==> src/rtl/if_stage.sv <==
// Instruction-fetch stage: owns the PC, runs the instruction-memory req/ack handshake and
// feeds IF/ID, with a one-entry skid buffer for stalls and a redirect register for flushes.
module if_stage #(
    parameter int unsigned              PC_WIDTH   = 11,
    parameter int unsigned              INST_WIDTH = 32,
    parameter logic [PC_WIDTH-1:0]      RESET_PC   = '0,
    parameter logic [INST_WIDTH-1:0]    NOP        = '0
) (
    input  logic                    clock,
    input  logic                    reset_n,
    input  logic                    stall,
    input  logic                    branch_taken,
    input  logic [PC_WIDTH-1:0]     branch_target,
    output logic                    mem_req,
    output logic [PC_WIDTH-1:0]     mem_addr,
    input  logic                    mem_ack,
    input  logic [INST_WIDTH-1:0]   mem_rdata,
    output logic [INST_WIDTH-1:0]   instruccion,
    output logic [PC_WIDTH-1:0]     pc_out,
    output logic                    valid
);

    typedef enum logic [1:0] {StFetch, StHold, StDrain} state_e;

    state_e                  r_state, w_state_next;
    logic [PC_WIDTH-1:0]     r_pc, w_pc_next;
    logic [INST_WIDTH-1:0]   r_inst, w_inst_next;
    logic [PC_WIDTH-1:0]     r_pc_out, w_pc_out_next;
    logic                    r_valid, w_valid_next;
    logic [INST_WIDTH-1:0]   r_skid_inst, w_skid_inst_next;
    logic [PC_WIDTH-1:0]     r_skid_pc, w_skid_pc_next;
    logic [PC_WIDTH-1:0]     r_redirect, w_redirect_next;

    logic [PC_WIDTH-1:0]     w_pc_inc;
    logic [PC_WIDTH-1:0]     w_target;

    // Wraps modulo 2^PC_WIDTH by construction.
    assign w_pc_inc = r_pc + PC_WIDTH'(4);
    assign w_target = {branch_target[PC_WIDTH-1:2], 2'b00};

    // Request stays up in FETCH/DRAIN until acked; it is only ever dropped by HOLD or reset.
    assign mem_req     = reset_n && (r_state != StHold);
    assign mem_addr    = r_pc;
    assign instruccion = r_inst;
    assign pc_out      = r_pc_out;
    assign valid       = r_valid;

    always_comb begin
        w_state_next     = r_state;
        w_pc_next        = r_pc;
        w_inst_next      = r_inst;
        w_pc_out_next    = r_pc_out;
        w_valid_next     = r_valid;
        w_skid_inst_next = r_skid_inst;
        w_skid_pc_next   = r_skid_pc;
        w_redirect_next  = r_redirect;

        unique case (r_state)
            StFetch: begin
                if (branch_taken) begin
                    w_inst_next  = NOP;
                    w_valid_next = 1'b0;
                    if (mem_ack) begin
                        w_pc_next = w_target;
                    end else begin
                        w_redirect_next = w_target;
                        w_state_next    = StDrain;
                    end
                end else if (mem_ack) begin
                    w_pc_next = w_pc_inc;
                    if (stall) begin
                        w_skid_inst_next = mem_rdata;
                        w_skid_pc_next   = w_pc_inc;
                        w_state_next     = StHold;
                    end else begin
                        w_inst_next   = mem_rdata;
                        w_pc_out_next = w_pc_inc;
                        w_valid_next  = 1'b1;
                    end
                end else if (!stall) begin
                    w_inst_next  = NOP;
                    w_valid_next = 1'b0;
                end
            end
            StHold: begin
                if (branch_taken) begin
                    w_pc_next    = w_target;
                    w_inst_next  = NOP;
                    w_valid_next = 1'b0;
                    w_state_next = StFetch;
                end else if (!stall) begin
                    w_inst_next   = r_skid_inst;
                    w_pc_out_next = r_skid_pc;
                    w_valid_next  = 1'b1;
                    w_state_next  = StFetch;
                end
            end
            StDrain: begin
                w_inst_next  = NOP;
                w_valid_next = 1'b0;
                if (branch_taken) begin
                    w_redirect_next = w_target;
                end
                // The in-flight word belongs to the squashed path; only its ack matters.
                if (mem_ack) begin
                    w_pc_next    = branch_taken ? w_target : r_redirect;
                    w_state_next = StFetch;
                end
            end
            default: begin
                w_state_next = StFetch;
            end
        endcase
    end

    always_ff @(posedge clock or negedge reset_n) begin
        if (!reset_n) begin
            r_state     <= StFetch;
            r_pc        <= RESET_PC;
            r_inst      <= NOP;
            r_pc_out    <= '0;
            r_valid     <= 1'b0;
            r_skid_inst <= '0;
            r_skid_pc   <= '0;
            r_redirect  <= '0;
        end else begin
            r_state     <= w_state_next;
            r_pc        <= w_pc_next;
            r_inst      <= w_inst_next;
            r_pc_out    <= w_pc_out_next;
            r_valid     <= w_valid_next;
            r_skid_inst <= w_skid_inst_next;
            r_skid_pc   <= w_skid_pc_next;
            r_redirect  <= w_redirect_next;
        end
    end

endmodule
==> config.mk <==
export PLATFORM = ihp-sg13g2
export DESIGN_NAME = if_stage
export DESIGN_NICKNAME = d
export VERILOG_FILES = /design/src/rtl/if_stage.sv
export SDC_FILE = /design/constraint.sdc
export NUM_CORES = 1
export LEC_CHECK = 0
export ABC_AREA = 1
export ABC_CLOCK_PERIOD_IN_PS = 2600
export BUFFER_PORTS_ARGS = -buffer_cell sg13g2_buf_2
export CORE_UTILIZATION = 30
export DETAILED_ROUTE_END_ITERATION = 8
export SYNTH_ARGS = -nofsm -noshare
export SYNTH_HDL_FRONTEND = slang
export SYNTH_SLANG_ARGS = --single-unit
==> constraint.sdc <==
create_clock -name clock -period 2.6 [get_ports clock]
set_clock_uncertainty 0.15 [all_clocks]
set_input_delay 0.13 -clock clock [delete_from_list [all_inputs] [get_ports clock]]
set_output_delay 0.13 -clock clock [all_outputs]
set_load 0.1 [all_outputs]
==> results by group, run 1 <==
Place
  • Area after DPL: about 0.011 sq mm
  • Port Buf Inserts: between 100 and 150
  • DP Worst Slack: 851 ps
  • Post-DP HPWL: approximately 15000 um
  • Placer congestion estimate: 0.502

Synth
  • Main flop type after synthesis: dfrbpq_1
  • Syn_nets: between 500 and 600
  • Synthesized instance count: ~540
  • Netlist cell types: 29
  • Syn avg cell area: 18.2 sq um
  • Yosys warns: 1
  • Sequential area share after synthesis: 0.558
  • Syn Std Cell Area: 0.00975 sq mm
  • Synth Register Bits: 111

Power
  • PwrDens: about 510 mW/mm^2
  • Worst VDD drop: about 3.6 mV
  • Comb power frac: 0.264
  • Pwr Total: between 0.006 and 0.007 W
  • Sw Share: 0.296
  • Clock share of power: 0.227
  • Power Internal: 0.00431 W
  • Reg power frac: 0.509
  • Sw power: 0.00181 W
  • Leak: 1330 nW

Worst setup path
  • Reg-to-Reg Start: r_state[0]$_DFFE_PN0P_
  • Crit-path leading delay family: buffers and inverters
  • Worst Path Buf+Inv: 7
  • Crit Reg-Reg Endpoint: r_skid_pc[1]$_DFFE_PN0P_
  • CP max FO: 8
  • Reg-to-reg slack, setup: ~860 ps
  • CP max stage cell: dlygate4sd3_1
  • Crit start category: input pin
  • Critical path's largest stage delay: around 360 ps
  • Worst endpoint required time: ~2600 ps
  • Element type at the critical path end: flop
  • Reg2Reg Depth: 8
  • CP arrival: 1840 ps
  • Worst-path cell chain: dlygate4sd3_1, buf_2, nor2_2, inv_2, nor2_1, inv_2, nor2_1, buf_4, buf_8, buf_1, nand2_1, o21ai_1
  • WS Path Type: in2reg

Global routing
  • Vias in the first global route: around 4700
  • Largest net degree at the start of global routing: 17
  • Initial antenna violation count: 0
  • Global-route wire length before repair: 31100 um
  • Total GRT Usage: 0.0586
  • Total gr overflow: 0

Clock network
  • Max clock buf depth: 2
  • Worst skew pair latency: about 300 ps
  • Total CTS buffers: 17
  • Clock Tree Root: buf_8
  • Clock transition at the registers of the reported paths: 30 ps
  • CTS tree: built
  • Postcts setup bufs: 0
  • Clock Sinks: roughly 110
  • PostCTS Resize Cnt: 0
  • H-tree levels: 4

Layout
  • Share of post-route cells with drive strength above 1: 0.196
  • Nets: 775
  • Area Overhead vs Synth: 23.5%
  • ANT cells: 0
  • FILL cells: just under 2000
  • Final Instance Area: ~0.012 sq mm
  • Most common cell after layout, fill and taps aside: dfrbpq_1
  • Most frequent cells in the layout: 111 x dfrbpq_1, 102 x buf_2, 67 x inv_1

STA
  • Period utilization: 0.700
  • Setup TNS: 0 ps
  • Max Transition Viols Final: 0
  • Final WS setup: around 780 ps
  • Worst Tran Pin Value: ~450 ps
  • Max-fanout violation count: 1
  • Slew headroom: 0.822
  • Final min period: about 1800 ps
  • Fmax achieved: around 550 MHz
  • Final Hold Viols: 0
  • Final setup viols: 0
  • Fin Hold WS: roughly 32 ps
  • Unrepaired setup endpoints after global routing: false

Die
  • Initial core utilization: 0.305
  • Die area: 0.0463 sq mm
  • Ports: roughly 100
  • Die width: about 220 um
  • Well Taps: 0
  • Row cnt: 47
  • Die height: 215 um
  • Core Region: ~0.032 sq mm

Hold path
  • Worst hold path depth: 5
  • Sink of the worst hold path: r_state[1]$_DFFE_PN0P_
  • Hold path start: mem_ack
  • Worst Hold Class: in2reg

Route
  • DR vias: around 4200
  • ANT nets after route: 0
  • DRT Wirelength: ~20000 um
  • Vias/cell: between 5 and 6
  • Wire per inst: ~27 um
  • First drt pass iteration count: 4
  • DRC viols: 0
  • DRT iter0 DRCs: between 100 and 150

Status
  • Status: complete, but fails checks
  • Failing checks: fanout limit

Run
  • Max_cap viols: 0
==> worst max-delay path by stage <==
| stage | from | endpoint | slack [ps] | depth (start not counted) |
|---|---|---|---|---|
| 2_1_floorplan | mem_addr[2]$_DFFE_PN0P_ | mem_addr[10]$_DFFE_PN0P_ | 1020 | 9 |
| 3_3_place_gp | r_state[0]$_DFFE_PN0P_ | r_skid_pc[1]$_DFFE_PN0P_ | 880 | 8 |
| 6_report | branch_taken | r_skid_pc[1]$_DFFE_PN0P_ | 780 | 12 |
| 5_1_grt | r_state[0]$_DFFE_PN0P_ | instruccion[19]$_DFFE_PN0P_ | 700 | 9 |
| 4_1_cts | branch_taken | r_skid_pc[3]$_DFFE_PN0P_ | 800 | 12 |
| 3_5_place_dp | r_state[0]$_DFFE_PN0P_ | r_skid_pc[1]$_DFFE_PN0P_ | 850 | 8 |
==> flip-flops by register name, summed over array words and instances (netlist names) <==
| signal | cells |
|---|---|
| instruccion | 32 |
| r_skid_inst | 32 |
| mem_addr | 11 |
| pc_out | 11 |
| r_redirect | 11 |
| r_skid_pc | 11 |
| r_state | 2 |
| valid | 1 |
==> layer usage <==
layer / wire (um) / GRT usage / vias to the layer above
Metal5: 0 / 0 / -
Metal4: 162 / 0.000857 / 0
Metal3: 9680 / 0.103 / 31
Metal2: 10100 / 0.133 / 1909
Metal1: - / - / 2307
==> repair_timing <==
| action | 4_1_cts | 5_1_grt |
|---|---|---|
| setup endpoints to repair | 0 | 0 |
| hold buffers | 44 | 0 |
| hold endpoints to repair | 88 | 0 |
==> final cells by class <==
cell class	count	area [sq um]	share of cell area
Clock inverter	1	5.44	0.000452
Clock buffer	17	749	0.0622
Inverter	75	446	0.0371
Multi-Input combinational cell	311	3270	0.271
Timing Repair Buffer	211	2140	0.178
Sequential cell	111	5440	0.451
==> per-stage QoR <==
step,instances,utilization
finish,726,0.377
global route,726,0.377
CTS,726,0.377
detailed placement,664,0.331
global placement,664,0.331
floorplan,536,-
==> cell usage after synthesis (5+ instances only) <==
library cell	number	area, sq um
mux2_1	37	671
buf_2	6	54.4
nand3_1	40	363
a21oi_1	61	553
buf_1	11	79.8
nand2_1	35	254
inv_1	66	359
nor2_1	21	152
o21ai_1	28	254
a221oi_1	6	87.1
nor2b_1	6	54.4
a22oi_1	55	597
buf_8	16	377
buf_4	6	87.1
inv_2	5	36.3
dfrbpq_1	111	5440
==> tightest hold or removal path: cells and delay by family <==
family	cells	cell delay, ps
AOI/OAI and AO/OA	2	130
buffers and inverters	2	120
and+or+nand+nor	1	60
==> kinds of logic after synthesis <==
group,Yosys count,synth area share
flip-flops,111,0.558
AND/OR/NAND/NOR,115,0.100
buffers and inverters,114,0.107
AO/OA/AOI/OAI,154,0.159
multiplexers,37,0.0689
XOR/XNOR,5,0.00745
==> power by group through the flow <==
stage / Clock (W) / Combinational, W / Sequential, W
after detailed placement: 0 / 0.00159 / 0.00314
after floorplan: 0 / 0.000572 / 0.00380
after global routing: 0.00148 / 0.00173 / 0.00316
after CTS: 0.00142 / 0.00163 / 0.00312
final: 0.00139 / 0.00162 / 0.00312
after global placement: 0 / 0.00157 / 0.00313
No activity file was read; power rests on OpenSTA's default activity.
==> run 2, diff against run 1 <==
--- a/config.mk
+++ b/config.mk
@@ -6,7 +6,7 @@
 export NUM_CORES = 1
 export LEC_CHECK = 0
 export ABC_AREA = 1
-export ABC_CLOCK_PERIOD_IN_PS = 2600
+export ABC_CLOCK_PERIOD_IN_PS = 1500
 export BUFFER_PORTS_ARGS = -buffer_cell sg13g2_buf_2
 export CORE_UTILIZATION = 30
 export DETAILED_ROUTE_END_ITERATION = 8
==> constraint.sdc (replaced) <==
create_clock -name clock -period 1.5 [get_ports clock]
set_clock_uncertainty 0.15 [all_clocks]
set_input_delay 0.075 -clock clock [delete_from_list [all_inputs] [get_ports clock]]
set_output_delay 0.075 -clock clock [all_outputs]
set_load 0.1 [all_outputs]
==> results by group, run 2 (synthesized netlist as in run 1, its figures left out) <==
Status
  • Status: complete, but fails checks (unchanged)
  • Failing checks: fanout limit (unchanged)

STA
  • Final min period: approximately 1400 ps
  • Worst Tran Pin Value: 291 ps (was 447 ps)
  • Fmax achieved: slightly above 700 MHz
  • Period utilization: 0.940
  • Unrepaired setup endpoints after global routing: false (unchanged)
  • Slew headroom: 0.884 (was 0.822)
  • Max Transition Viols Final: 0 (unchanged)
  • Final Hold Viols: 0 (unchanged)
  • Fin Hold WS: 129 ps (was 32.1 ps)
  • Max-fanout violation count: 1 (unchanged)
  • Final setup viols: 0 (unchanged)
  • Setup TNS: 0 ps (unchanged)

Clock network
  • CTS tree: built (unchanged)
  • H-tree levels: 4 (unchanged)
  • Total CTS buffers: 17 (unchanged)
  • Clock Sinks: 111 (unchanged)
  • Worst skew pair latency: 300 ps (about the same)
  • Clock transition at the registers of the reported paths: 30 ps (about the same)
  • Max clock buf depth: 2 (unchanged)
  • Clock Tree Root: buf_8 (unchanged)

Worst setup path
  • Element type at the critical path end: flop (unchanged)
  • Worst endpoint required time: 1510 ps (was 2620 ps)
  • WS Path Type: reg2reg (was in2reg)
  • CP arrival: 1420 ps (was 1840 ps)
  • CP max FO: 8 (unchanged)
  • Crit start category: flop (was input pin)

Layout
  • Area Overhead vs Synth: 27.8% (was 23.5%)
  • Share of post-route cells with drive strength above 1: 0.218 (was 0.196)
  • Most common cell after layout, fill and taps aside: buf_2 (was dfrbpq_1)
  • ANT cells: 0 (unchanged)
  • Final Instance Area: 0.0125 sq mm (was 0.0120 sq mm)
  • Nets: 801 (was 775)
  • Most frequent cells in the layout: 117 x buf_2, 108 x dfrbpq_1, 81 x buf_1 (was 111 x dfrbpq_1, 102 x buf_2, 67 x inv_1)

Global routing
  • Total GRT Usage: 0.0593 (was 0.0586)
  • Initial antenna violation count: 0 (unchanged)
  • Vias in the first global route: 4753 (was 4658)
  • Total gr overflow: 0 (unchanged)
  • Largest net degree at the start of global routing: 17 (unchanged)
  • Global-route wire length before repair: 31200 um (was 31100 um)

Die
  • Ports: 104 (unchanged)
  • Die area: 0.0463 sq mm (unchanged)
  • Well Taps: 0 (unchanged)
  • Die height: 215 um (unchanged)
  • Die width: 215 um (unchanged)
  • Row cnt: 47 (unchanged)
  • Core Region: 0.0320 sq mm (unchanged)
  • Initial core utilization: 0.305 (unchanged)

Power
  • PwrDens: 874 mW/mm^2 (was 509 mW/mm^2)
  • Leak: 1310 nW (was 1330 nW)
  • Worst VDD drop: 9.85 mV (was 3.56 mV)

Route
  • DRT iter0 DRCs: 204 (was 140)
  • DRC viols: 0 (unchanged)
  • First drt pass iteration count: 4 (unchanged)
  • Vias/cell: 5.73 (was 5.85)
  • Wire per inst: 26.7 um (was 27.5 um)
  • DRT Wirelength: 20400 um (was 20000 um)
  • DR vias: 4390 (was 4247)
  • ANT nets after route: 0 (unchanged)

Place
  • Placer congestion estimate: 0.495 (was 0.502)
  • Area after DPL: 0.0108 sq mm (was 0.0106 sq mm)
  • Post-DP HPWL: 15200 um (was 15300 um)
  • Port Buf Inserts: 101 (unchanged)

Run
  • Max_cap viols: 0 (unchanged)

Hold path
  • Worst Hold Class: reg2reg (was in2reg)
[run 2: changes by cell type in the layout (fill, tap and decap cells not counted)]
cell and delta:
buf_8 +3, dfrbpq_1 -3, dlygate4sd3_1 +2, buf_4 +2, nor2_1 -2, nor2_2 +2
buf_1 +18, buf_2 +15, dfrbpq_2 +3
[run 2: metrics by stage]
| step | std cells | setup WS (ps) | util | power [W] |
|---|---|---|---|---|
| finish | 766 | 89.9 | 0.390 | 0.0109 |
| global route | 766 | 11.5 | 0.390 | 0.0113 |
| CTS | 758 | 23.2 | 0.387 | 0.0110 |
| detailed placement | 681 | 41.8 | 0.337 | 0.00824 |
| global placement | 681 | 64.5 | 0.337 | 0.00821 |
| floorplan | 536 | 6.01 | - | 0.00758 |
[run 2: final cells by class]
| cell class | instances | area [sq um] |
|---|---|---|
| clock inverter | 1 | 5.44 |
| inverter | 75 | 446 |
| multi-input combinational | 311 | 3270 |
| timing repair buffer | 237 | 2440 |
| fill | 1943 | 19500 |
| clock buffer | 31 | 851 |
| sequential | 111 | 5440 |
[run 2: worst paths after layout]
| kind | start | to | slack (ps) | depth (start not counted) |
|---|---|---|---|---|
| max | r_state[0]$_DFFE_PN0P_ | mem_addr[7]$_DFFE_PN0P_ | 90 | 8 |
| min | r_redirect[0]$_DFFE_PN0P_ | r_redirect[0]$_DFFE_PN0P_ | 130 | 1 |
| max reg2reg | r_state[0]$_DFFE_PN0P_ | mem_addr[7]$_DFFE_PN0P_ | 90 | 8 |
| min reg2reg | r_redirect[0]$_DFFE_PN0P_ | r_redirect[0]$_DFFE_PN0P_ | 130 | 1 |
| max in group asynchronous | reset_n | r_redirect[9]$_DFFE_PN0P_ | 470 | 4 |
| min in group asynchronous | reset_n | pc_out[0]$_DFFE_PN0P_ | 250 | 2 |
[run 2: critical path, stage by stage, from the launching register on]
cell      delay, ps
dfrbpq_2        240
inv_8            40
nor2_2          160
inv_4            70
o21ai_1         180
inv_4            50
buf_2           130
a221oi_1        170
a22oi_1          90
[run 2: what timing repair did]
| item | 4_1_cts | 5_1_grt |
|---|---|---|
| hold buffers | 46 | 0 |
| setup buffers | 0 | 8 |
| endpoints found under the setup margin | 1 | 28 |
| resized for setup | 1 | 5 |
| pin swaps | 0 | 1 |
| hold endpoints to repair | 90 | 0 |
[run 2: power breakdown]
part	total, W	switching (W)	internal [W]
sequential	0.00540	0.000298	0.00510
combinational	0.00288	0.00205	0.000831
clock	0.00261	0.000900	0.00171
total	0.0109	0.00325	0.00764
[run 2: layer usage]
layer,global-route usage,wire (um)
Metal2,0.135,10400
Metal3,0.105,9750
Metal4,0.0000952,317
Metal5,0,7
